This design was run with modified .lib files in place of the original ASAP7 PDK's. Gate delays, capacitances and power were changed (see the excerpt below), so these are not the results of the original ASAP7. The PDK's .lef, .gds and wire RC files are unchanged.

$ cat src/rtl/hazard_ctrl.sv
// hazard_ctrl: stall/flush/forwarding control and mult/div busy counter.
// Define HAZ_STALL_CNT_EN to add the Stall_Cnt stall-cycle counter.
module hazard_ctrl #(
  parameter int MULT_LAT = 5,
  parameter int DIV_LAT  = 10
) (
  input  logic        Clk,
  input  logic        Reset,
  input  logic [31:0] D_Instr,
  input  logic [31:0] E_Instr,
  input  logic [31:0] M_Instr,
  input  logic [31:0] W_Instr,
  input  logic [4:0]  E_A3,
  input  logic [4:0]  M_A3,
  input  logic [4:0]  W_A3,
  output logic        PC_Enable,
  output logic        RegD_Enable,
  output logic        RegE_Clr,
  output logic [2:0]  MFRD1D,
  output logic [2:0]  MFRD2D,
  output logic [2:0]  MFALUAE,
  output logic [2:0]  MFALUBE,
  output logic [2:0]  MFWDM,
`ifdef HAZ_STALL_CNT_EN
  output logic [31:0] Stall_Cnt,
`endif
  output logic        MD_Busy
);

  typedef struct packed {
    logic cal_r;
    logic cal_i;
    logic load;
    logic store;
    logic br;
    logic jal;
    logic jr;
    logic md;
    logic mul;
    logic mf;
    logic mt;
  } cls_t;

  function automatic cls_t decode(
    input logic [5:0] op,
    input logic [5:0] fn
  );
    cls_t c;
    logic r;
    c       = '0;
    r       = (op == 6'b000000);
    c.cal_r = r && (fn[5:2] == 4'b1000);
    c.cal_i = (op == 6'b001101) ||
              (op == 6'b001111);
    c.load  = (op == 6'b100011);
    c.store = (op == 6'b101011);
    c.br    = (op == 6'b000100);
    c.jal   = (op == 6'b000011);
    c.jr    = r && (fn == 6'b001000);
    c.md    = r && (fn[5:2] == 4'b0110);
    c.mul   = c.md && !fn[1];
    c.mf    = r && (fn == 6'b010000 ||
                    fn == 6'b010010);
    c.mt    = r && (fn == 6'b010001 ||
                    fn == 6'b010011);
    return c;
  endfunction

  // Priority pick of a forwarding source; a zero code means "not ready".
  function automatic logic [2:0] pick(
    input logic [4:0] src,
    input logic [4:0] ea3,
    input logic [4:0] ma3,
    input logic [4:0] wa3,
    input logic [2:0] ce,
    input logic [2:0] cm,
    input logic [2:0] cw
  );
    logic [2:0] s;
    s = 3'd0;
    if (src != 5'd0) begin
      if (ea3 == src && ce != 3'd0)
        s = ce;
      else if (ma3 == src && cm != 3'd0)
        s = cm;
      else if (wa3 == src && cw != 3'd0)
        s = cw;
    end
    return s;
  endfunction

  function automatic logic haz(
    input logic [4:0] src,
    input logic       used,
    input logic [1:0] tuse,
    input logic [4:0] ea3,
    input logic [4:0] ma3,
    input logic [1:0] tne,
    input logic [1:0] tnm
  );
    return used && (src != 5'd0) &&
      ((ea3 == src && tne > tuse) ||
       (ma3 == src && tnm > tuse));
  endfunction

  cls_t d_c, e_c, m_c, w_c;

  assign d_c = decode(D_Instr[31:26], D_Instr[5:0]);
  assign e_c = decode(E_Instr[31:26], E_Instr[5:0]);
  assign m_c = decode(M_Instr[31:26], M_Instr[5:0]);
  assign w_c = decode(W_Instr[31:26], W_Instr[5:0]);

  logic [4:0] d_rs, d_rt, e_rs, e_rt, m_rt;

  assign d_rs = D_Instr[25:21];
  assign d_rt = D_Instr[20:16];
  assign e_rs = E_Instr[25:21];
  assign e_rt = E_Instr[20:16];
  assign m_rt = M_Instr[20:16];

  logic       rs_use, rt_use;
  logic [1:0] rs_tuse, rt_tuse;

  assign rs_use = d_c.br | d_c.jr | d_c.cal_r |
                  d_c.cal_i | d_c.load |
                  d_c.store | d_c.md | d_c.mt;
  assign rt_use = d_c.br | d_c.cal_r |
                  d_c.store | d_c.md;
  assign rs_tuse = (d_c.br | d_c.jr) ? 2'd0 : 2'd1;
  assign rt_tuse = d_c.br    ? 2'd0 :
                   d_c.store ? 2'd2 : 2'd1;

  logic [1:0] e_tnew, m_tnew;

  assign e_tnew = e_c.load ? 2'd2 :
                  (e_c.cal_r | e_c.cal_i | e_c.mf) ?
                  2'd1 : 2'd0;
  assign m_tnew = m_c.load ? 2'd1 : 2'd0;

  logic reg_stall, md_stall, stall;
  logic d_mdc;

  assign reg_stall =
    haz(d_rs, rs_use, rs_tuse, E_A3, M_A3,
        e_tnew, m_tnew) ||
    haz(d_rt, rt_use, rt_tuse, E_A3, M_A3,
        e_tnew, m_tnew);

  assign d_mdc    = d_c.md | d_c.mf | d_c.mt;
  assign md_stall = d_mdc && (MD_Busy || e_c.md);
  assign stall    = reg_stall | md_stall;

  assign PC_Enable   = ~stall;
  assign RegD_Enable = ~stall;
  assign RegE_Clr    = stall;

  logic m_val, w_val;
  logic [2:0] e_fd, m_fd, w_fd, m_fe, w_fe;

  assign m_val = m_c.cal_r | m_c.cal_i | m_c.mf;
  assign w_val = w_c.cal_r | w_c.cal_i | w_c.mf;

  assign e_fd = e_c.jal ? 3'd1 : 3'd0;
  assign m_fd = m_val     ? 3'd2 :
                m_c.jal   ? 3'd3 : 3'd0;
  assign w_fd = w_val     ? 3'd4 :
                w_c.load  ? 3'd5 :
                w_c.jal   ? 3'd6 : 3'd0;
  assign m_fe = m_val     ? 3'd1 :
                m_c.jal   ? 3'd2 : 3'd0;
  assign w_fe = w_c.load  ? 3'd3 : 3'd0;

  assign MFRD1D  = pick(d_rs, E_A3, M_A3, W_A3,
                        e_fd, m_fd, w_fd);
  assign MFRD2D  = pick(d_rt, E_A3, M_A3, W_A3,
                        e_fd, m_fd, w_fd);
  assign MFALUAE = pick(e_rs, 5'd0, M_A3, W_A3,
                        3'd0, m_fe, w_fe);
  assign MFALUBE = pick(e_rt, 5'd0, M_A3, W_A3,
                        3'd0, m_fe, w_fe);

  assign MFWDM = (m_c.store && w_c.load &&
                  m_rt != 5'd0 && W_A3 == m_rt) ?
                 3'd1 : 3'd0;

  // Busy window opens at the edge the md op leaves E.
  logic [3:0] cnt_q, cnt_d;

  always_comb begin
    cnt_d = cnt_q;
    if (e_c.md)
      cnt_d = e_c.mul ? 4'(MULT_LAT) : 4'(DIV_LAT);
    else if (cnt_q != 4'd0)
      cnt_d = cnt_q - 4'd1;
  end

  always_ff @(posedge Clk or posedge Reset) begin
    if (Reset) cnt_q <= 4'd0;
    else       cnt_q <= cnt_d;
  end

  assign MD_Busy = (cnt_q != 4'd0);

`ifdef HAZ_STALL_CNT_EN
  logic [31:0] scnt_q, scnt_d;

  assign scnt_d = stall ? scnt_q + 32'd1 : scnt_q;

  always_ff @(posedge Clk or posedge Reset) begin
    if (Reset) scnt_q <= 32'd0;
    else       scnt_q <= scnt_d;
  end

  assign Stall_Cnt = scnt_q;
`endif

  logic unused_bits;

  assign unused_bits = ^{D_Instr[15:6], E_Instr[15:6],
                         M_Instr[25:21], M_Instr[15:6],
                         W_Instr[25:6], d_c.jal, d_c.mul,
                         e_c.store, e_c.br, e_c.jr,
                         e_c.mt, m_c.load, m_c.br,
                         m_c.jr, m_c.md, m_c.mul,
                         m_c.mt, w_c.store, w_c.br,
                         w_c.jr, w_c.md, w_c.mul,
                         w_c.mt};

endmodule

$ cat config.mk
export PLATFORM = asap7
export DESIGN_NAME = hazard_ctrl
export DESIGN_NICKNAME = d
export VERILOG_FILES = /design/src/rtl/hazard_ctrl.sv
export SDC_FILE = /design/constraint.sdc
export NUM_CORES = 1
export LEC_CHECK = 0
export BUFFER_PORTS_ARGS = -buffer_cell BUFx4_ASAP7_75t_R
export CAP_MARGIN = 20
export CELL_PAD_IN_SITES_DETAIL_PLACEMENT = 0
export CELL_PAD_IN_SITES_GLOBAL_PLACEMENT = 1
export CORE_ASPECT_RATIO = 1.1
export CORE_MARGIN = 1
export CORE_UTILIZATION = 29
export CORNER = TC
export CTS_BUF_LIST = BUFx4_ASAP7_75t_R BUFx8_ASAP7_75t_R
export DETAILED_ROUTE_END_ITERATION = 12
export HOLD_SLACK_MARGIN = 2.0
export PLACE_DENSITY_LB_ADDON = 0.1
export REMOVE_ABC_BUFFERS = 1
export SLEW_MARGIN = 20
export SYNTH_ARGS = -nofsm -noshare
export SYNTH_HDL_FRONTEND = slang
export SYNTH_SLANG_ARGS = --single-unit
export TC_NLDM_LIB_FILES = /design/modified/asap7sc7p5t_AO_RVT_TT_nldm_211120.lib /design/modified/asap7sc7p5t_INVBUF_RVT_TT_nldm_220122.lib /design/modified/asap7sc7p5t_OA_RVT_TT_nldm_211120.lib /design/modified/asap7sc7p5t_SIMPLE_RVT_TT_nldm_211120.lib /design/modified/asap7sc7p5t_SEQ_RVT_TT_nldm_220123.lib
$ cat constraint.sdc
# times in ps, capacitances in fF
create_clock -name Clk -period 317 [get_ports Clk]
set_input_delay 15.85 -clock Clk [delete_from_list [all_inputs] [get_ports Clk]]
set_output_delay 15.85 -clock Clk [all_outputs]
set_load 5 [all_outputs]
$ cat asap7_excerpts/config.mk
# Some lines of asap7/config.mk
# A value set with ?= is a default, which the design's own settings replace.
export DONT_USE_CELLS          = *x1p*_ASAP7* *xp*_ASAP7*
export DONT_USE_CELLS          += SDF* ICG*
export MIN_ROUTING_LAYER       ?= M2
export MIN_CLK_ROUTING_LAYER   ?= M4
export MAX_ROUTING_LAYER       ?= M7
$ cat asap7_excerpts/tech.lef
# Some lines of asap7/lef/asap7_tech_1x_201209.lef
LAYER M1
  TYPE ROUTING ;
  DIRECTION VERTICAL ;
  PITCH 0.036 ;
  WIDTH 0.018 ;
END M1
LAYER M2
  TYPE ROUTING ;
  DIRECTION HORIZONTAL ;
  WIDTH 0.018 ;
  PITCH 0.045 0.036 ;
END M2
LAYER M3
  TYPE ROUTING ;
  DIRECTION VERTICAL ;
  PITCH 0.036 ;
  WIDTH 0.018 ;
END M3
LAYER M4
  TYPE ROUTING ;
  DIRECTION HORIZONTAL ;
  PITCH 0.048 ;
  WIDTH 0.024 ;
END M4
LAYER M5
  TYPE ROUTING ;
  DIRECTION VERTICAL ;
  PITCH 0.048 ;
  WIDTH 0.024 ;
END M5
LAYER M6
  TYPE ROUTING ;
  DIRECTION HORIZONTAL ;
  PITCH 0.064 ;
  WIDTH 0.032 ;
END M6
LAYER M7
  TYPE ROUTING ;
  DIRECTION VERTICAL ;
  PITCH 0.064 ;
  WIDTH 0.032 ;
  TYPE ROUTING ;
  DIRECTION VERTICAL ;
END M7
# Some lines of asap7/lef/asap7sc7p5t_28_R_1x_220121a.lef
SITE asap7sc7p5t
  CLASS CORE ;
  SIZE 0.054 BY 0.270 ;
END asap7sc7p5t
$ cat asap7_excerpts/setRC.tcl
# Some lines of asap7/setRC.tcl
# kohm/um and fF/um, for estimates until the routed wires are extracted.
set_layer_rc -layer M2 -resistance 4.62311E-02 -capacitance 1.84542E-01
set_layer_rc -layer M3 -resistance 3.63251E-02 -capacitance 1.53955E-01
set_layer_rc -layer M4 -resistance 2.03083E-02 -capacitance 1.89434E-01
set_layer_rc -layer M5 -resistance 1.93005E-02 -capacitance 1.71593E-01
set_layer_rc -layer M6 -resistance 1.18619E-02 -capacitance 1.76146E-01
set_layer_rc -layer M7 -resistance 1.25311E-02 -capacitance 1.47030E-01
set_wire_rc -signal -resistance 3.23151E-02 -capacitance 1.73323E-01
set_wire_rc -clock -resistance 5.13971E-02 -capacitance 1.44549E-01
$ cat asap7_excerpts/modified/cells.lib
/* modified .lib (not the original values) */
/* Excerpt of the modified library that the flow read. It holds, for a selection of cell families,
   the type with the most total area after synthesis of the first run. Some cells of the worst setup
   path after layout of the first run are included. Delay tables are given for some arcs of that
   path, cut to the rows and columns near its slews and loads. Further tables are examples, with
   their first few index points only. Units and nominal conditions, the same in each file, are given
   once. Everything else is left out. */
/* /design/modified/asap7sc7p5t_AO_RVT_TT_nldm_211120.lib (modified) */
library (asap7sc7p5t_AO_RVT_TT_nldm_211120) {
  delay_model : table_lookup;
  capacitive_load_unit (1,ff);
  leakage_power_unit : "1pW";
  time_unit : "1ps";
  voltage_unit : "1V";
  nom_voltage : 0.7;
  lu_table_template (delay_template_7x7_x1) {
    variable_1 : input_net_transition;
    variable_2 : total_output_net_capacitance;
  }
  cell (AO21x1_ASAP7_75t_R) {
    area : 0.08748;
    leakage_power () {
      value : 144.386;
    }
    pin (Y) {
      direction : output;
      function : "(A1 * A2) + (B)";
      max_capacitance : 46.08;
    }
    pin (A1) {
      direction : input;
      capacitance : 0.422579;
      rise_capacitance : 0.422579;
      fall_capacitance : 0.416084;
    }
    pin (A2) {
      direction : input;
      capacitance : 0.433215;
      rise_capacitance : 0.433215;
      fall_capacitance : 0.432904;
    }
    pin (B) {
      direction : input;
      capacitance : 0.43376;
      rise_capacitance : 0.429028;
      fall_capacitance : 0.43376;
    }
  }
  cell (AOI21x1_ASAP7_75t_R) {
    area : 0.11664;
    pin (Y) {
      direction : output;
      function : "(!A1 * !B) + (!A2 * !B)";
      max_capacitance : 23.04;
      timing () {
        related_pin : "A2";
        timing_sense : negative_unate;
        timing_type : combinational;
        cell_rise (delay_template_7x7_x1) {
          index_1 ("10, 20, 40");
          index_2 ("1.44, 2.88");
          values ( \
            "15.5029, 21.5035", \
            "18.3716, 24.4144", \
            "22.851, 29.7875" \
          );
        }
      }
    }
    pin (A1) {
      direction : input;
      capacitance : 0.845515;
      rise_capacitance : 0.835111;
      fall_capacitance : 0.845515;
    }
    pin (A2) {
      direction : input;
      capacitance : 0.7321;
      rise_capacitance : 0.7321;
      fall_capacitance : 0.731473;
    }
    pin (B) {
      direction : input;
      capacitance : 0.862121;
      rise_capacitance : 0.862121;
      fall_capacitance : 0.860624;
    }
  }
}
/* /design/modified/asap7sc7p5t_INVBUF_RVT_TT_nldm_220122.lib (modified) */
library (asap7sc7p5t_INVBUF_RVT_TT_nldm_211120) {
  lu_table_template (delay_template_7x7_x1) {
    variable_1 : input_net_transition;
    variable_2 : total_output_net_capacitance;
  }
  cell (BUFx2_ASAP7_75t_R) {
    area : 0.0729;
    leakage_power () {
      value : 150.069;
    }
    pin (Y) {
      direction : output;
      function : "A";
      max_capacitance : 92.16;
    }
    pin (A) {
      direction : input;
      capacitance : 0.560993;
      rise_capacitance : 0.560993;
      fall_capacitance : 0.560941;
    }
  }
  cell (BUFx4_ASAP7_75t_R) {
    area : 0.10206;
    pin (Y) {
      direction : output;
      function : "A";
      max_capacitance : 184.32;
      timing () {
        related_pin : "A";
        timing_sense : positive_unate;
        timing_type : combinational;
        cell_fall (delay_template_7x7_x1) {
          index_1 ("5, 10, 20, 40");
          index_2 ("2.88, 5.76");
          values ( \
            "28.0707, 31.9723", \
            "29.8467, 33.7257", \
            "33.6756, 37.5679", \
            "41.6354, 45.5229" \
          );
        }
      }
    }
    pin (A) {
      direction : input;
      capacitance : 0.565689;
      rise_capacitance : 0.565689;
      fall_capacitance : 0.565524;
    }
  }
  cell (INVx1_ASAP7_75t_R) {
    area : 0.04374;
    leakage_power () {
      value : 36.3227;
    }
    pin (Y) {
      direction : output;
      function : "!A";
      max_capacitance : 46.08;
      timing () {
        related_pin : "A";
        timing_sense : negative_unate;
        timing_type : combinational;
        cell_rise (delay_template_7x7_x1) {
          index_1 ("5, 10");
          index_2 ("0.72, 1.44, 2.88");
          values ( \
            "8.28858, 11.8095, 18.6906", \
            "10.4392, 13.9391, 20.7755" \
          );
        }
      }
    }
    pin (A) {
      direction : input;
      capacitance : 0.669522;
      rise_capacitance : 0.669522;
      fall_capacitance : 0.669219;
    }
  }
}
/* /design/modified/asap7sc7p5t_OA_RVT_TT_nldm_211120.lib (modified) */
library (asap7sc7p5t_OA_RVT_TT_nldm_211120) {
  lu_table_template (delay_template_7x7_x1) {
    variable_1 : input_net_transition;
    variable_2 : total_output_net_capacitance;
  }
  cell (OA21x2_ASAP7_75t_R) {
    area : 0.10206;
    leakage_power () {
      value : 222.278;
    }
    pin (Y) {
      direction : output;
      function : "(A1 * B) + (A2 * B)";
      max_capacitance : 92.16;
      timing () {
        related_pin : "A1";
        timing_sense : positive_unate;
        timing_type : combinational;
        cell_rise (delay_template_7x7_x1) {
          index_1 ("5, 10, 20");
          index_2 ("1.44, 2.88");
          values ( \
            "21.4556, 25.207", \
            "23.0026, 26.7514", \
            "26.3699, 30.0617" \
          );
        }
      }
    }
    pin (A1) {
      direction : input;
      capacitance : 0.454841;
      rise_capacitance : 0.448659;
      fall_capacitance : 0.454841;
    }
    pin (A2) {
      direction : input;
      capacitance : 0.479611;
      rise_capacitance : 0.478818;
      fall_capacitance : 0.479611;
    }
    pin (B) {
      direction : input;
      capacitance : 0.469576;
      rise_capacitance : 0.469576;
      fall_capacitance : 0.463391;
    }
  }
}
/* /design/modified/asap7sc7p5t_SIMPLE_RVT_TT_nldm_211120.lib (modified) */
library (asap7sc7p5t_SIMPLE_RVT_TT_nldm_211120) {
  lu_table_template (delay_template_7x7_x1) {
    variable_1 : input_net_transition;
    variable_2 : total_output_net_capacitance;
  }
  power_lut_template (power_template_7x7_x1) {
    variable_1 : input_transition_time;
    variable_2 : total_output_net_capacitance;
  }
  cell (AND3x1_ASAP7_75t_R) {
    area : 0.08748;
    leakage_power () {
      value : 69.5244;
    }
    pin (Y) {
      direction : output;
      function : "(A * B * C)";
      max_capacitance : 46.08;
      timing () {
        related_pin : "A";
        timing_sense : positive_unate;
        timing_type : combinational;
        cell_rise (delay_template_7x7_x1) {
          index_1 ("5, 10");
          index_2 ("0.72, 1.44, 2.88");
          values ( \
            "18.6177, 21.8328, 27.3311", \
            "19.7192, 22.9744, 28.4095" \
          );
        }
      }
      internal_power () {
        related_pin : "C";
        rise_power (power_template_7x7_x1) {
          index_1 ("5, 10");
          index_2 ("0.72, 1.44");
          values ( \
            "0.10288, 0.107368", \
            "0.0994972, 0.103779" \
          );
        }
      }
    }
    pin (A) {
      direction : input;
      capacitance : 0.631038;
      rise_capacitance : 0.630339;
      fall_capacitance : 0.631038;
    }
    pin (B) {
      direction : input;
      capacitance : 0.591726;
      rise_capacitance : 0.591726;
      fall_capacitance : 0.578978;
    }
    pin (C) {
      direction : input;
      capacitance : 0.59095;
      rise_capacitance : 0.59095;
      fall_capacitance : 0.577026;
    }
  }
  cell (NAND2x1_ASAP7_75t_R) {
    area : 0.08748;
    leakage_power () {
      value : 61.1278;
    }
    pin (Y) {
      direction : output;
      function : "(!A) + (!B)";
      max_capacitance : 46.08;
      timing () {
        related_pin : "A";
        timing_sense : negative_unate;
        timing_type : combinational;
        cell_rise (delay_template_7x7_x1) {
          index_1 ("5, 10, 20");
          index_2 ("0.72, 1.44, 2.88");
          values ( \
            "6.95266, 8.93867, 12.8123", \
            "8.10197, 10.1532, 14.0139", \
            "10.553, 12.5655, 16.474" \
          );
        }
      }
    }
    pin (A) {
      direction : input;
      capacitance : 0.762441;
      rise_capacitance : 0.762441;
      fall_capacitance : 0.734558;
    }
    pin (B) {
      direction : input;
      capacitance : 0.762555;
      rise_capacitance : 0.761409;
      fall_capacitance : 0.762555;
    }
  }
  cell (NOR2x1_ASAP7_75t_R) {
    area : 0.08748;
    leakage_power () {
      value : 77.9597;
    }
    pin (Y) {
      direction : output;
      function : "(!A * !B)";
      max_capacitance : 46.08;
    }
    pin (A) {
      direction : input;
      capacitance : 0.86117;
      rise_capacitance : 0.828819;
      fall_capacitance : 0.86117;
    }
    pin (B) {
      direction : input;
      capacitance : 0.874775;
      rise_capacitance : 0.874775;
      fall_capacitance : 0.872651;
    }
  }
  cell (NOR3x1_ASAP7_75t_R) {
    area : 0.16038;
    pin (Y) {
      direction : output;
      function : "(!A * !B * !C)";
      max_capacitance : 46.08;
      timing () {
        related_pin : "C";
        timing_sense : negative_unate;
        timing_type : combinational;
        cell_fall (delay_template_7x7_x1) {
          index_1 ("20, 40");
          index_2 ("0.72, 1.44, 2.88");
          values ( \
            "18.5482, 21.4259, 26.8439", \
            "25.0018, 28.5342, 34.7022" \
          );
        }
      }
    }
    pin (A) {
      direction : input;
      capacitance : 1.13162;
      rise_capacitance : 1.13162;
      fall_capacitance : 1.12897;
    }
    pin (B) {
      direction : input;
      capacitance : 1.09926;
      rise_capacitance : 1.05519;
      fall_capacitance : 1.09926;
    }
    pin (C) {
      direction : input;
      capacitance : 1.06227;
      rise_capacitance : 1.01355;
      fall_capacitance : 1.06227;
    }
  }
  cell (OR4x1_ASAP7_75t_R) {
    area : 0.10206;
    pin (Y) {
      direction : output;
      function : "(A) + (B) + (C) + (D)";
      max_capacitance : 46.08;
      timing () {
        related_pin : "C";
        timing_sense : positive_unate;
        timing_type : combinational;
        cell_fall (delay_template_7x7_x1) {
          index_1 ("10, 20");
          index_2 ("0.72, 1.44");
          values ( \
            "44.4265, 49.3114", \
            "46.8524, 51.7555" \
          );
        }
      }
    }
    pin (A) {
      direction : input;
      capacitance : 0.560404;
      rise_capacitance : 0.560404;
      fall_capacitance : 0.556948;
    }
    pin (B) {
      direction : input;
      capacitance : 0.518744;
      rise_capacitance : 0.50861;
      fall_capacitance : 0.518744;
    }
    pin (C) {
      direction : input;
      capacitance : 0.51491;
      rise_capacitance : 0.504807;
      fall_capacitance : 0.51491;
    }
    pin (D) {
      direction : input;
      capacitance : 0.533198;
      rise_capacitance : 0.521504;
      fall_capacitance : 0.533198;
    }
  }
  cell (OR4x2_ASAP7_75t_R) {
    area : 0.11664;
    pin (Y) {
      direction : output;
      function : "(A) + (B) + (C) + (D)";
      max_capacitance : 92.16;
      timing () {
        related_pin : "D";
        timing_sense : positive_unate;
        timing_type : combinational;
        cell_fall (delay_template_7x7_x1) {
          index_1 ("10, 20, 40");
          index_2 ("2.88, 5.76, 11.52");
          values ( \
            "61.4418, 70.3334, 84.7148", \
            "63.658, 72.5665, 86.9491", \
            "67.7076, 76.5865, 91.0121" \
          );
        }
      }
    }
    pin (A) {
      direction : input;
      capacitance : 0.558597;
      rise_capacitance : 0.558597;
      fall_capacitance : 0.557643;
    }
    pin (B) {
      direction : input;
      capacitance : 0.518482;
      rise_capacitance : 0.507467;
      fall_capacitance : 0.518482;
    }
    pin (C) {
      direction : input;
      capacitance : 0.515425;
      rise_capacitance : 0.504728;
      fall_capacitance : 0.515425;
    }
    pin (D) {
      direction : input;
      capacitance : 0.531794;
      rise_capacitance : 0.520229;
      fall_capacitance : 0.531794;
    }
  }
  cell (OR5x1_ASAP7_75t_R) {
    area : 0.11664;
    leakage_power () {
      value : 90.6501;
    }
    pin (Y) {
      direction : output;
      function : "(A) + (B) + (C) + (D) + (E)";
      max_capacitance : 46.08;
    }
    pin (A) {
      direction : input;
      capacitance : 0.485661;
      rise_capacitance : 0.485661;
      fall_capacitance : 0.484379;
    }
    pin (B) {
      direction : input;
      capacitance : 0.441487;
      rise_capacitance : 0.430667;
      fall_capacitance : 0.441487;
    }
    pin (C) {
      direction : input;
      capacitance : 0.439926;
      rise_capacitance : 0.428795;
      fall_capacitance : 0.439926;
    }
    pin (D) {
      direction : input;
      capacitance : 0.440518;
      rise_capacitance : 0.429619;
      fall_capacitance : 0.440518;
    }
    pin (E) {
      direction : input;
      capacitance : 0.475587;
      rise_capacitance : 0.463898;
      fall_capacitance : 0.475587;
    }
  }
  cell (TIEHIx1_ASAP7_75t_R) {
    area : 0.04374;
    leakage_power () {
      value : 0.990821;
    }
    pin (H) {
      direction : output;
      function : "1";
    }
  }
  cell (XNOR2x2_ASAP7_75t_R) {
    area : 0.16038;
    leakage_power () {
      value : 243.633;
    }
    pin (Y) {
      direction : output;
      function : "(A * B) + (!A * !B)";
      max_capacitance : 92.16;
      timing () {
        related_pin : "A";
        timing_sense : positive_unate;
        timing_type : combinational;
        when : "B";
        cell_rise (delay_template_7x7_x1) {
          index_1 ("5, 10");
          index_2 ("1.44, 2.88, 5.76");
          values ( \
            "18.5456, 21.6754, 27.0504", \
            "19.5234, 22.6529, 28.0289" \
          );
        }
      }
      internal_power () {
        related_pin : "B";
        when : "!A";
        rise_power (power_template_7x7_x1) {
          index_1 ("5, 10, 20");
          index_2 ("1.44, 2.88");
          values ( \
            "0.876547, 0.890577", \
            "0.86946, 0.882909", \
            "0.859025, 0.872473" \
          );
        }
      }
    }
    pin (A) {
      direction : input;
      capacitance : 0.924022;
      rise_capacitance : 0.919973;
      fall_capacitance : 0.924022;
    }
    pin (B) {
      direction : input;
      capacitance : 0.893331;
      rise_capacitance : 0.893331;
      fall_capacitance : 0.793982;
    }
  }
}
/* /design/modified/asap7sc7p5t_SEQ_RVT_TT_nldm_220123.lib (modified) */
library (asap7sc7p5t_SEQ_RVT_TT_nldm_220123) {
  lu_table_template (delay_template_7x7) {
    variable_1 : input_net_transition;
    variable_2 : total_output_net_capacitance;
  }
  power_lut_template (passive_power_template_7x1) {
    variable_1 : input_transition_time;
  }
  cell (DFFASRHQNx1_ASAP7_75t_R) {
    area : 0.37908;
    leakage_power () {
      value : 181.79;
    }
    pin (QN) {
      direction : output;
      function : "IQN";
      max_capacitance : 46.08;
      timing () {
        related_pin : "CLK";
        timing_sense : non_unate;
        timing_type : rising_edge;
        cell_rise (delay_template_7x7) {
          index_1 ("5, 10");
          index_2 ("0.72, 1.44, 2.88");
          values ( \
            "56.9275, 62.6846, 72.1518", \
            "58.8419, 64.5971, 74.0707" \
          );
        }
      }
    }
    pin (CLK) {
      direction : input;
      capacitance : 0.435125;
      rise_capacitance : 0.435125;
      fall_capacitance : 0.43343;
      internal_power () {
        when : "(!D * !RESETN * !SETN * !QN)";
        rise_power (passive_power_template_7x1) {
          index_1 ("5, 10, 20");
          values ( \
            "0.299056, 0.295801, 0.290335" \
          );
        }
      }
    }
    pin (D) {
      direction : input;
      capacitance : 0.527978;
      rise_capacitance : 0.527978;
      fall_capacitance : 0.52523;
    }
    pin (RESETN) {
      direction : input;
      capacitance : 0.695403;
      rise_capacitance : 0.695403;
      fall_capacitance : 0.693085;
    }
    pin (SETN) {
      direction : input;
      capacitance : 1.01468;
      rise_capacitance : 1.01261;
      fall_capacitance : 1.01468;
    }
    ff (IQN,IQNN) {
      clear : "!SETN";
      clocked_on : "CLK";
      next_state : "!D";
      preset : "!RESETN";
    }
  }
}
# results with the modified .lib
Use of the excerpt's cells after synthesis of the first run:

Cells by type
* XNOR2x2: number 49, area of all instances 7.859 µm²
* AND3x1: number 21, area of all instances 1.837 µm²
* DFFASRHQNx1: number 4, area of all instances 1.516 µm²
* INVx1: number 31, area of all instances 1.356 µm²
* OR5x1: number 9, area of all instances 1.050 µm²
* OA21x2: number 9, area of all instances 0.919 µm²
* NOR2x1: number 10, area of all instances 0.875 µm²
* AO21x1: number 7, area of all instances 0.612 µm²
* NAND2x1: number 7, area of all instances 0.612 µm²
* OR4x1: number 6, area of all instances 0.612 µm²
* AOI21x1: number 5, area of all instances 0.583 µm²
* BUFx2: number 6, area of all instances 0.437 µm²
* NOR3x1: number 1, area of all instances 0.160 µm²
* OR4x2: number 1, area of all instances 0.117 µm²
* TIEHIx1: number 1, area of all instances 0.044 µm²
* types not in the excerpt (13): number 62, area of all instances 6.882 µm²
* total: number 229, area of all instances 25.471 µm²

Cell delays on the worst setup path of the routed design of the first run:

Extracted parasitics: loads include the wires, and delays are computed at the effective capacitance, not at the whole load.

* path type: input -> output
* arrival at the input port: 15.8 ps

Arcs
* BUFx4: pins A->Y, edge in and out fall->fall, input wire delay 0.1 ps, input slew 0.2 ps, fanout 3, load capacitance 2.16 fF, cell delay 25.4 ps, arrival at the output 41.3 ps
* OR4x1: pins C->Y, edge in and out fall->fall, input wire delay 0.1 ps, input slew 12.6 ps, fanout 2, load capacitance 1.12 fF, cell delay 47.7 ps, arrival at the output 89.1 ps
* OR4x1: pins D->Y, edge in and out fall->fall, input wire delay 0.1 ps, input slew 20.2 ps, fanout 1, load capacitance 0.83 fF, cell delay 48.2 ps, arrival at the output 137.4 ps
* OR4x2: pins D->Y, edge in and out fall->fall, input wire delay 0.1 ps, input slew 17.6 ps, fanout 5, load capacitance 4.05 fF, cell delay 66.4 ps, arrival at the output 203.9 ps
* AOI21x1: pins A2->Y, edge in and out fall->rise, input wire delay 0.8 ps, input slew 33.5 ps, fanout 2, load capacitance 1.64 fF, cell delay 22.3 ps, arrival at the output 227.0 ps
* NOR3x1: pins C->Y, edge in and out rise->fall, input wire delay 0.0 ps, input slew 26.2 ps, fanout 2, load capacitance 1.42 fF, cell delay 23.5 ps, arrival at the output 250.6 ps
* BUFx4: pins A->Y, edge in and out fall->fall, input wire delay 0.2 ps, input slew 24.5 ps, fanout 1, load capacitance 5.18 fF, cell delay 38.4 ps, arrival at the output 289.2 ps

* arrival: 289.6 ps
* data required time: 301.2 ps
* setup slack: 11.6 ps

# results with the modified .lib
==> results of run 1 <==
## logic make-up (layout without fill, tap and decap cells)
group / count (synthesis) / count (layout) / share of synthesized area (%)
simple gates: 93 / 93 / 35.7
xor+xnor: 54 / 54 / 34.0
compound gates: 39 / 39 / 16.9
buf+inv: 37 / 143 / 7.04
flops: 4 / 4 / 5.95
other cells: 2 / 8 / 0.343
## stage by stage
step / area (um^2) / setup slack, ps / hold slack [ps] / power, W
finish: 38.7 / 11.6 / 17.4 / 0.000210
global route: 38.7 / 2.35 / 18.5 / 0.000217
CTS: 38.7 / 10.3 / 17.1 / 0.000211
detailed placement: 38.2 / 11.1 / 31.2 / 0.000185
global placement: 38.2 / 13.0 / 31.6 / 0.000184
floorplan: 25.3 / 50.5 / 2.02 / 0.000130
## area by class of cell
cell class                 count  area [um^2]  area share (%)
clock buffer                   3        0.306           0.792
inverter                      31         1.36            3.51
multi-input combinational    186         22.1            57.1
sequential                     4         1.52            3.92
tap                           72         2.10            5.43
tie                            8        0.350           0.905
timing repair buffer         109         11.0            28.4
## layer usage
metal / track usage [%] / share of wire, % / up-vias
M1: - / - / 1038
M3: 16.3 / 50 / 156
M4: 1.54 / 7.3 / 68
M6: 0 / 0 / 0
M5: 2.59 / 8.1 / 0
M2: 12.4 / 34 / 1248
M7: 0 / 0 / -
## worst paths after layout
kind                                      start  slack [ps]                   end  cells past startpoint
min in group asynchronous                 Reset          18  cnt_q[3]$_DFFE_PP0P_                      4
max                                 E_Instr[29]          12           RegD_Enable                      7
max in group asynchronous                 Reset         287  cnt_q[0]$_DFFE_PP0P_                      4
max reg2reg                cnt_q[0]$_DFFE_PP0P_         114  cnt_q[1]$_DFFE_PP0P_                      5
min reg2reg                cnt_q[3]$_DFFE_PP0P_          78  cnt_q[3]$_DFFE_PP0P_                      2
min                                  E_Instr[1]          17  cnt_q[3]$_DFFE_PP0P_                      4
## worst register-to-register path: stages, from the launching register on
cell and delay [ps]:
DFFASRHQNx1 82, AND3x1 28, NAND2x1 16, AND3x1 23, OA21x2 21, AO21x1 16
## synthesized netlist by cell type (5+ instances only)
cell type	count	area share (%)
NOR2x1	10	3.4
AND2x2	6	2.1
AND3x1	21	7.2
OR5x1	9	4.1
XOR2x2	5	3.1
NAND2x1	7	2.4
OA21x2	9	3.6
OR4x1	6	2.4
AND5x1	11	5.0
INVx1	31	5.3
OA211x2	7	3.2
OAI21x1	6	2.7
OR3x1	9	3.1
AO21x1	7	2.4
XNOR2x2	49	31
AND4x1	8	3.2
BUFx2	6	1.7
AOI21x1	5	2.3
## power groups by stage
stage | Sequential [W] | Combinational, W | Clock [W]
6_report | 0.0000304 | 0.000155 | 0.0000250
5_1_grt | 0.0000307 | 0.000161 | 0.0000256
4_1_cts | 0.0000305 | 0.000156 | 0.0000253
3_5_place_dp | 0.0000307 | 0.000154 | 0
3_3_place_gp | 0.0000305 | 0.000154 | 0
2_1_floorplan | 0.0000301 | 0.000100 | 0
## what timing repair did
action / in CTS / in global routing
setup endpoints to repair: 0 / 0
resized for setup: 0 / 0
endpoints found under the hold margin: 6 / 0
hold buffers: 3 / 0
==> impl_metrics.toml, run 1 <==
[power_and_ir_drop]
cellInternalPower_w = 0.000151
combPwrFrac_pct = 73.7
p_clk_share_pct = 11.9
p_sw_w = 0.0000592
swShare_pct = 28.2
ir_drop_mv = 1.16
leakagePower_nw = 36.7
power_density_nw_per_um2 = 5440
power_frac_seq_pct = 14.4

[placed_design]
io_buffers = 102
place_inst = 407
place.detailed.hpwl_um = 653
gp_congestion = 0.536

[synthesis]
ys_seq_elements = 4
synth-main-ff-cell = "DFFASRHQNx1"
netlist_area_um2 = 25.5
synth-seq-area-share_pct = 5.95
netlist_instances = 229
yosys_warnings = 1
async_flop_share_pct = 100
yosysUniqueCellTypes = 28
synth.avg_cell_area_um2 = 0.111

[worst_setup_path]
crit_chain = "BUFx4 > OR4x1 > OR4x1 > OR4x2 > AOI21x1 > NOR3x1 > BUFx4"
cp-start-kind = "input pin"
cpMaxStageDelayCell = "OR4x2"
crit_family = "simple AND/OR/NAND/NOR gates"
cp.required_ps = 301
criticalPathCategory = "in -> out"
cp_max_fo = 5
crit_buf_inv = 2
cp-end-kind = "output pin"
arrival_ps = 290
max_stage_delay_ps = 66

[timing]
slew_viol_final = 0
setup-violations-final = 0
max_freq_mhz = 3270
timing.final.hold_violations = 0
post-route-period-util_pct = 96.4
slew_headroom_pct = 82.7
worst_pin_slew_ps = 55.3
finClkSkew_ps = 0.876
rsz0062_at_grt = "no"
min_period_ps = 305
fin_setup_tns_ps = 0

[detailed_routing]
wl_m3_um = 365
drt_pass1_iterations = 4
routedWlPerCell_um = 1.76
wl_um = 727
vias_per_cell = 6.08
drt_iter0_markers = 30
wl_m4_um = 53
vias = 2510
ant_nets = 0
post-route-drc-count = 0
m2_length_um = 249

[clock_tree]
cts_tree = "built"
htree_num_levels = 1
cts.root.buffer_cell = "BUFx4"
cts_setup_buffers = 0
cts_buffer_depth = 2
cts_buffers = 3
clock_latency_ps = 47
cts.clk_slew.worst_paths_ps = 11
clock_sinks = 4

[floorplanning]
start_util_pct = 29.6
die_h_um = 11.8
core_um2 = 86.1
die_w_um = 10.9
die-area_um2 = 129
rows = 36
io_pins = 164

[layout]
top_regs = "cnt_q x4"
drive_gt1_share_pct = 56.3
max_flop_register = "cnt_q"
fin_nets = 488
utilization_pct = 44.9
largest_reg_flops = 4
layout.cells.non_filler = 413
final_cell_mix = "105 x BUFx4, 49 x XNOR2x2, 31 x INVx1, 21 x AND3x1, 11 x AND5x1"
fillerInstances = 484
mostFrequentLayoutCell = "BUFx4"
area_growth_pct = 51.9
diodes = 0

[grt]
grt_pass1_wl_um = 1150
grt_start_max_net_pins = 8
grt-ovfl-total = 0
grt_use_total_pct = 6.83
grt_pass1_vias = 2646

[worst_hold_path]
hp-class = "in -> reg"

[outcome]
status = "finished, final reports clean"

[flow_run]
maxCapViolCount = 0
No activity file was read; power rests on OpenSTA's default activity.
==> inputs of run 2 (changes only) <==
- CELL_PAD_IN_SITES_DETAIL_PLACEMENT: 0 -> 1
- CELL_PAD_IN_SITES_GLOBAL_PLACEMENT: 1 -> 2
- CORE_UTILIZATION: 29 -> 22
- CTS_CLUSTER_SIZE: unset -> 8
# results with the modified .lib
==> run 2 against run 1 <==
Clock power about the same. Clock skew decreased by 0.17 ps. Via count increased by 1.0%. First-iteration DRC count decreased by 33%. Maximum frequency increased by 2.3%. Register-to-register slack about the same. Routed wire length increased by 11%. Sequential share of layout area about the same. Die area increased by 26%. Combinational power about the same. Global-route usage decreased by 0.86 points. Critical endpoint unchanged. Largest power group unchanged.
==> impl_metrics.toml, run 2 (synthesis results as in run 1) <==
[outcome]
status = "finished, final reports clean"

[grt]
grt_start_max_net_pins = 8
grt_use_total_pct = 5.97
grt_pass1_wl_um = 1270
grt-ovfl-total = 0
grt_pass1_vias = 2697

[detailed_routing]
wl_um = 810
vias = 2535
drt_iter0_markers = 20
drt_pass1_iterations = 4
vias_per_cell = 5.99
routedWlPerCell_um = 1.91
ant_nets = 0
post-route-drc-count = 0

[worst_hold_path]
hp-class = "in -> reg"

[floorplanning]
die_h_um = 13.3
start_util_pct = 22.5
die_w_um = 12.3
rows = 41
core_um2 = 113
die-area_um2 = 163
io_pins = 164

[timing]
slew_viol_final = 0
min_period_ps = 299
post-route-period-util_pct = 94.2
timing.final.hold_violations = 0
fin_setup_tns_ps = 0
holdWs_ps = 17.8
worst_pin_slew_ps = 56.2
max_freq_mhz = 3350
setup-violations-final = 0
finClkSkew_ps = 0.701
rsz0062_at_grt = "no"
slew_headroom_pct = 82.4

[power_and_ir_drop]
total_power_w = 0.000211
leakagePower_nw = 36.7
ir_drop_mv = 1.46
power_density_nw_per_um2 = 5400

[clock_tree]
htree_num_levels = 1
ctsHoldBuffers = 3
cts_buffers = 3
cts_tree = "built"
cts.root.buffer_cell = "BUFx4"
cts_buffer_depth = 2
clock_latency_ps = 47
cts_setup_buffers = 0
cts.clk_slew.worst_paths_ps = 10
cts_resized = 0
clock_sinks = 4

[placed_design]
gp_congestion = 0.504
place.detailed.hpwl_um = 723
dpl_cell_area_um2 = 38.4
io_buffers = 102

[worst_setup_path]
criticalPathCategory = "in -> out"
cp-end-kind = "output pin"
cp-start-kind = "input pin"
cp.required_ps = 301
arrival_ps = 283
cp_max_fo = 4

[layout]
postLayoutCellArea_um2 = 39.0
area_growth_pct = 53.0
drive_gt1_share_pct = 56.3
final_cell_mix = "105 x BUFx4, 49 x XNOR2x2, 31 x INVx1, 21 x AND3x1, 11 x AND5x1"
max_flop_register = "cnt_q"
diodes = 0
fin_nets = 488
largest_reg_flops = 4
top_regs = "cnt_q x4"
mostFrequentLayoutCell = "BUFx4"
utilization_pct = 34.5

[flow_run]
maxCapViolCount = 0
==> run 2: cell counts in the layout (fill, tap and decap cells not counted) <==
No cell type changed its count.
==> run 2: power breakdown <==
group / internal (W) / total, W / switching, W
sequential: 0.0000241 / 0.0000306 / 0.00000657
combinational: 0.000108 / 0.000155 / 0.0000475
clock: 0.0000194 / 0.0000248 / 0.00000538
total: 0.000151 / 0.000211 / 0.0000595
==> run 2: metal layers <==
| layer | wire (um) | up-vias | global-route usage (%) |
|---|---|---|---|
| M1 | - | 1038 | - |
| M2 | 313 | 1299 | 12.8 |
| M3 | 383 | 141 | 12.3 |
| M4 | 56 | 57 | 1.69 |
| M5 | 56 | 0 | 2.24 |
| M6 | 0 | 0 | 0 |
| M7 | 0 | - | 0 |
==> run 2: cell type report <==
cell class,instances,area (um^2)
tie,8,0.350
multi-input combinational,186,22.1
timing repair buffer,109,11.0
inverter,31,1.36
sequential,4,1.52
clock buffer,3,0.306
fill,729,74.0
tap,82,2.39
==> run 2: worst max-delay path, cell delays in order <==
cell and delay (ps):
BUFx4 28, XOR2x2 23, OR5x1 65, INVx1 19, AND3x1 24, AO21x1 19
OA211x2 29, NOR3x1 18, BUFx4 38
==> run 2: per-stage QoR <==
stage	cells	setup WS [ps]
2_1_floorplan	229	50.5
3_3_place_gp	417	14.1
3_5_place_dp	417	13.7
4_1_cts	423	13.9
5_1_grt	423	7.22
6_report	423	18.5
==> run 2: final timing paths <==
check | to | slack (ps) | startpoint | depth (start not counted)
worst max-delay path | RegD_Enable | 18 | M_A3[1] | 9
worst min-delay path | cnt_q[3]$_DFFE_PP0P_ | 18 | E_Instr[1] | 4
worst max register to register | cnt_q[1]$_DFFE_PP0P_ | 113 | cnt_q[0]$_DFFE_PP0P_ | 5
worst min register to register | cnt_q[3]$_DFFE_PP0P_ | 78 | cnt_q[3]$_DFFE_PP0P_ | 2
max in group asynchronous | cnt_q[0]$_DFFE_PP0P_ | 285 | Reset | 4
min in group asynchronous | cnt_q[3]$_DFFE_PP0P_ | 21 | Reset | 4
==> inputs of run 3 (changes only) <==
- clock period: 317 -> 280 ps (I/O delays scaled with it)
# results with the modified .lib
==> run 3 against run 2 <==
Utilization up 3.3 points. Die area unchanged. Power is 24% higher. Via count increased by 6.7%. Register-to-register slack got worse by 50 ps. Critical endpoint is now RegE_Clr. Largest power group unchanged. Global-route usage grew 0.35 points. Clock skew is essentially flat. Final cell count grew 7.3%. Critical path depth is the same. Worst hold slack got worse by 1.3 ps. Routed wire length up 7.3%. Non-clock buffer count is 31 higher.
==> impl_metrics.toml, run 3 (synthesis results as in run 1) <==
[grt]
grt_pass1_vias = 2892
grt_start_max_net_pins = 8
grt-ovfl-total = 0
grt_pass1_wl_um = 1350
grt_use_total_pct = 6.32

[power_and_ir_drop]
ir_drop_mv = 1.87
power_density_nw_per_um2 = 6090
total_power_w = 0.000260
leakagePower_nw = 42.9

[clock_tree]
clock_latency_ps = 47
cts_tree = "built"
cts_buffer_depth = 2
cts.root.buffer_cell = "BUFx4"
clock_sinks = 4
cts.clk_slew.worst_paths_ps = 10
htree_num_levels = 1
cts_buffers = 3

[detailed_routing]
drt_pass1_iterations = 2
wl_um = 869
post-route-drc-count = 0
drt_iter0_markers = 13
vias_per_cell = 5.96
routedWlPerCell_um = 1.91
vias = 2704
top_layer = "M5"
wl_m3_um = 413
ant_nets = 0
wl_m4_um = 62
m2_length_um = 330

[flow_run]
maxCapViolCount = 0

[timing]
fin_setup_tns_ps = 0
finClkSkew_ps = 0.703
holdWs_ps = 16.5
setup-violations-final = 0
slew_headroom_pct = 84.8
post-route-period-util_pct = 99.7
timing.final.hold_violations = 0
rsz0062_at_grt = "yes"
slew_viol_final = 0
max_freq_mhz = 3580
min_period_ps = 279
worst_pin_slew_ps = 48.5

[worst_setup_path]
reg2reg_slack_ps = 62
max_stage_delay_ps = 58
cp.required_ps = 266
cp-start-kind = "input pin"
cpMaxStageDelayCell = "OR5x1"
cp.depth = 9
crit_start = "M_A3[4]"
crit_end = "RegE_Clr"
r2r_start = "cnt_q[1]$_DFFE_PP0P_"
criticalPathCategory = "in -> out"
crit_buf_inv = 3
r2r-end = "cnt_q[1]$_DFFE_PP0P_"
crit_chain = "BUFx4 > XOR2x2 > OR5x1 > INVx1 > AND3x1 > AO21x1 > OA211x2 > OR3x1 > BUFx6f"
crit_family = "simple AND/OR/NAND/NOR gates"
cp_max_fo = 2
cp-end-kind = "output pin"
reg2regPathDepth = 6
arrival_ps = 265

[layout]
fin_nets = 519
drive_gt1_share_pct = 61.0
area_growth_pct = 67.7
fillerInstances = 729
multi_input_area_um2 = 22.3
final_cell_mix = "83 x BUFx4, 49 x XNOR2x2, 34 x BUFx3, 29 x INVx1, 21 x AND3x1"
max_flop_register = "cnt_q"
largest_reg_flops = 4
mostFrequentLayoutCell = "BUFx4"
regArea_um2 = 1.52
top_regs = "cnt_q x4"
diodes = 0

[outcome]
status = "finished, final reports clean"

[floorplanning]
core_um2 = 113
start_util_pct = 22.5
rows = 41
die-area_um2 = 163
io_pins = 164
die_w_um = 12.3
die_h_um = 13.3

[placed_design]
io_buffers = 102
place.detailed.hpwl_um = 768
gp_congestion = 0.512

[worst_hold_path]
whs_path_depth = 4
hp-class = "in -> reg"
## run 3: power by group
part | switching, W | internal, W | leakage [nW] | total [W]
clock | 0.00000618 | 0.0000220 | 0.394 | 0.0000282
combinational | 0.0000605 | 0.000139 | 42.1 | 0.000200
sequential | 0.00000530 | 0.0000272 | 0.411 | 0.0000325
## run 3: worst min path at each step
| stage | endpoint | start |
|---|---|---|
| CTS | cnt_q[3]$_DFFE_PP0P_ | E_Instr[1] |
| detailed placement | cnt_q[3]$_DFFE_PP0P_ | Reset |
| global route | cnt_q[3]$_DFFE_PP0P_ | E_Instr[1] |
| global placement | cnt_q[3]$_DFFE_PP0P_ | Reset |
| finish | cnt_q[3]$_DFFE_PP0P_ | E_Instr[1] |
| floorplan | cnt_q[0]$_DFFE_PP0P_ | Reset |
## run 3: per-layer routing
metal / vias to the layer above / GRT usage, %
M1: 1099 / -
M2: 1410 / 13.2
M4: 57 / 2.04
M7: - / 0
M6: 0 / 0
M3: 138 / 13.1
M5: 0 / 2.39
## run 3: through the flow
stage	util (%)	instances	worst slack [ps]	area (um^2)
global placement	36.2	445	-18.9	40.9
finish	37.8	454	0.727	42.7
CTS	37.6	454	-3.25	42.4
global route	37.8	454	-7.24	42.7
detailed placement	36.2	445	-19.3	40.9
floorplan	-	229	17.2	25.3
## run 3: layout make-up
cell class / count / share of cell area [%]
clock buffers: 3 / 0.717
inverters: 31 / 3.24
multi-input cells: 186 / 52.1
flip-flops and latches: 4 / 3.55
well taps: 82 / 5.60
tie cells: 8 / 0.819
repair buffers: 140 / 34.0
## run 3: worst register-to-register path, stage by stage, from the launching register on
cell         delay (ps)
DFFASRHQNx1          78
AND3x1               27
NAND2x1              12
BUFx3                22
AND3x1               21
OA21x2               21
AO21x1               17
## run 3: timing repair
action	in CTS	in global routing
setup endpoints to repair	4	6
hold endpoints to repair	6	0
resized for setup	30	7
setup buffers	3	0
pin swaps	27	11
gates cloned	0	0
hold buffers	3	0
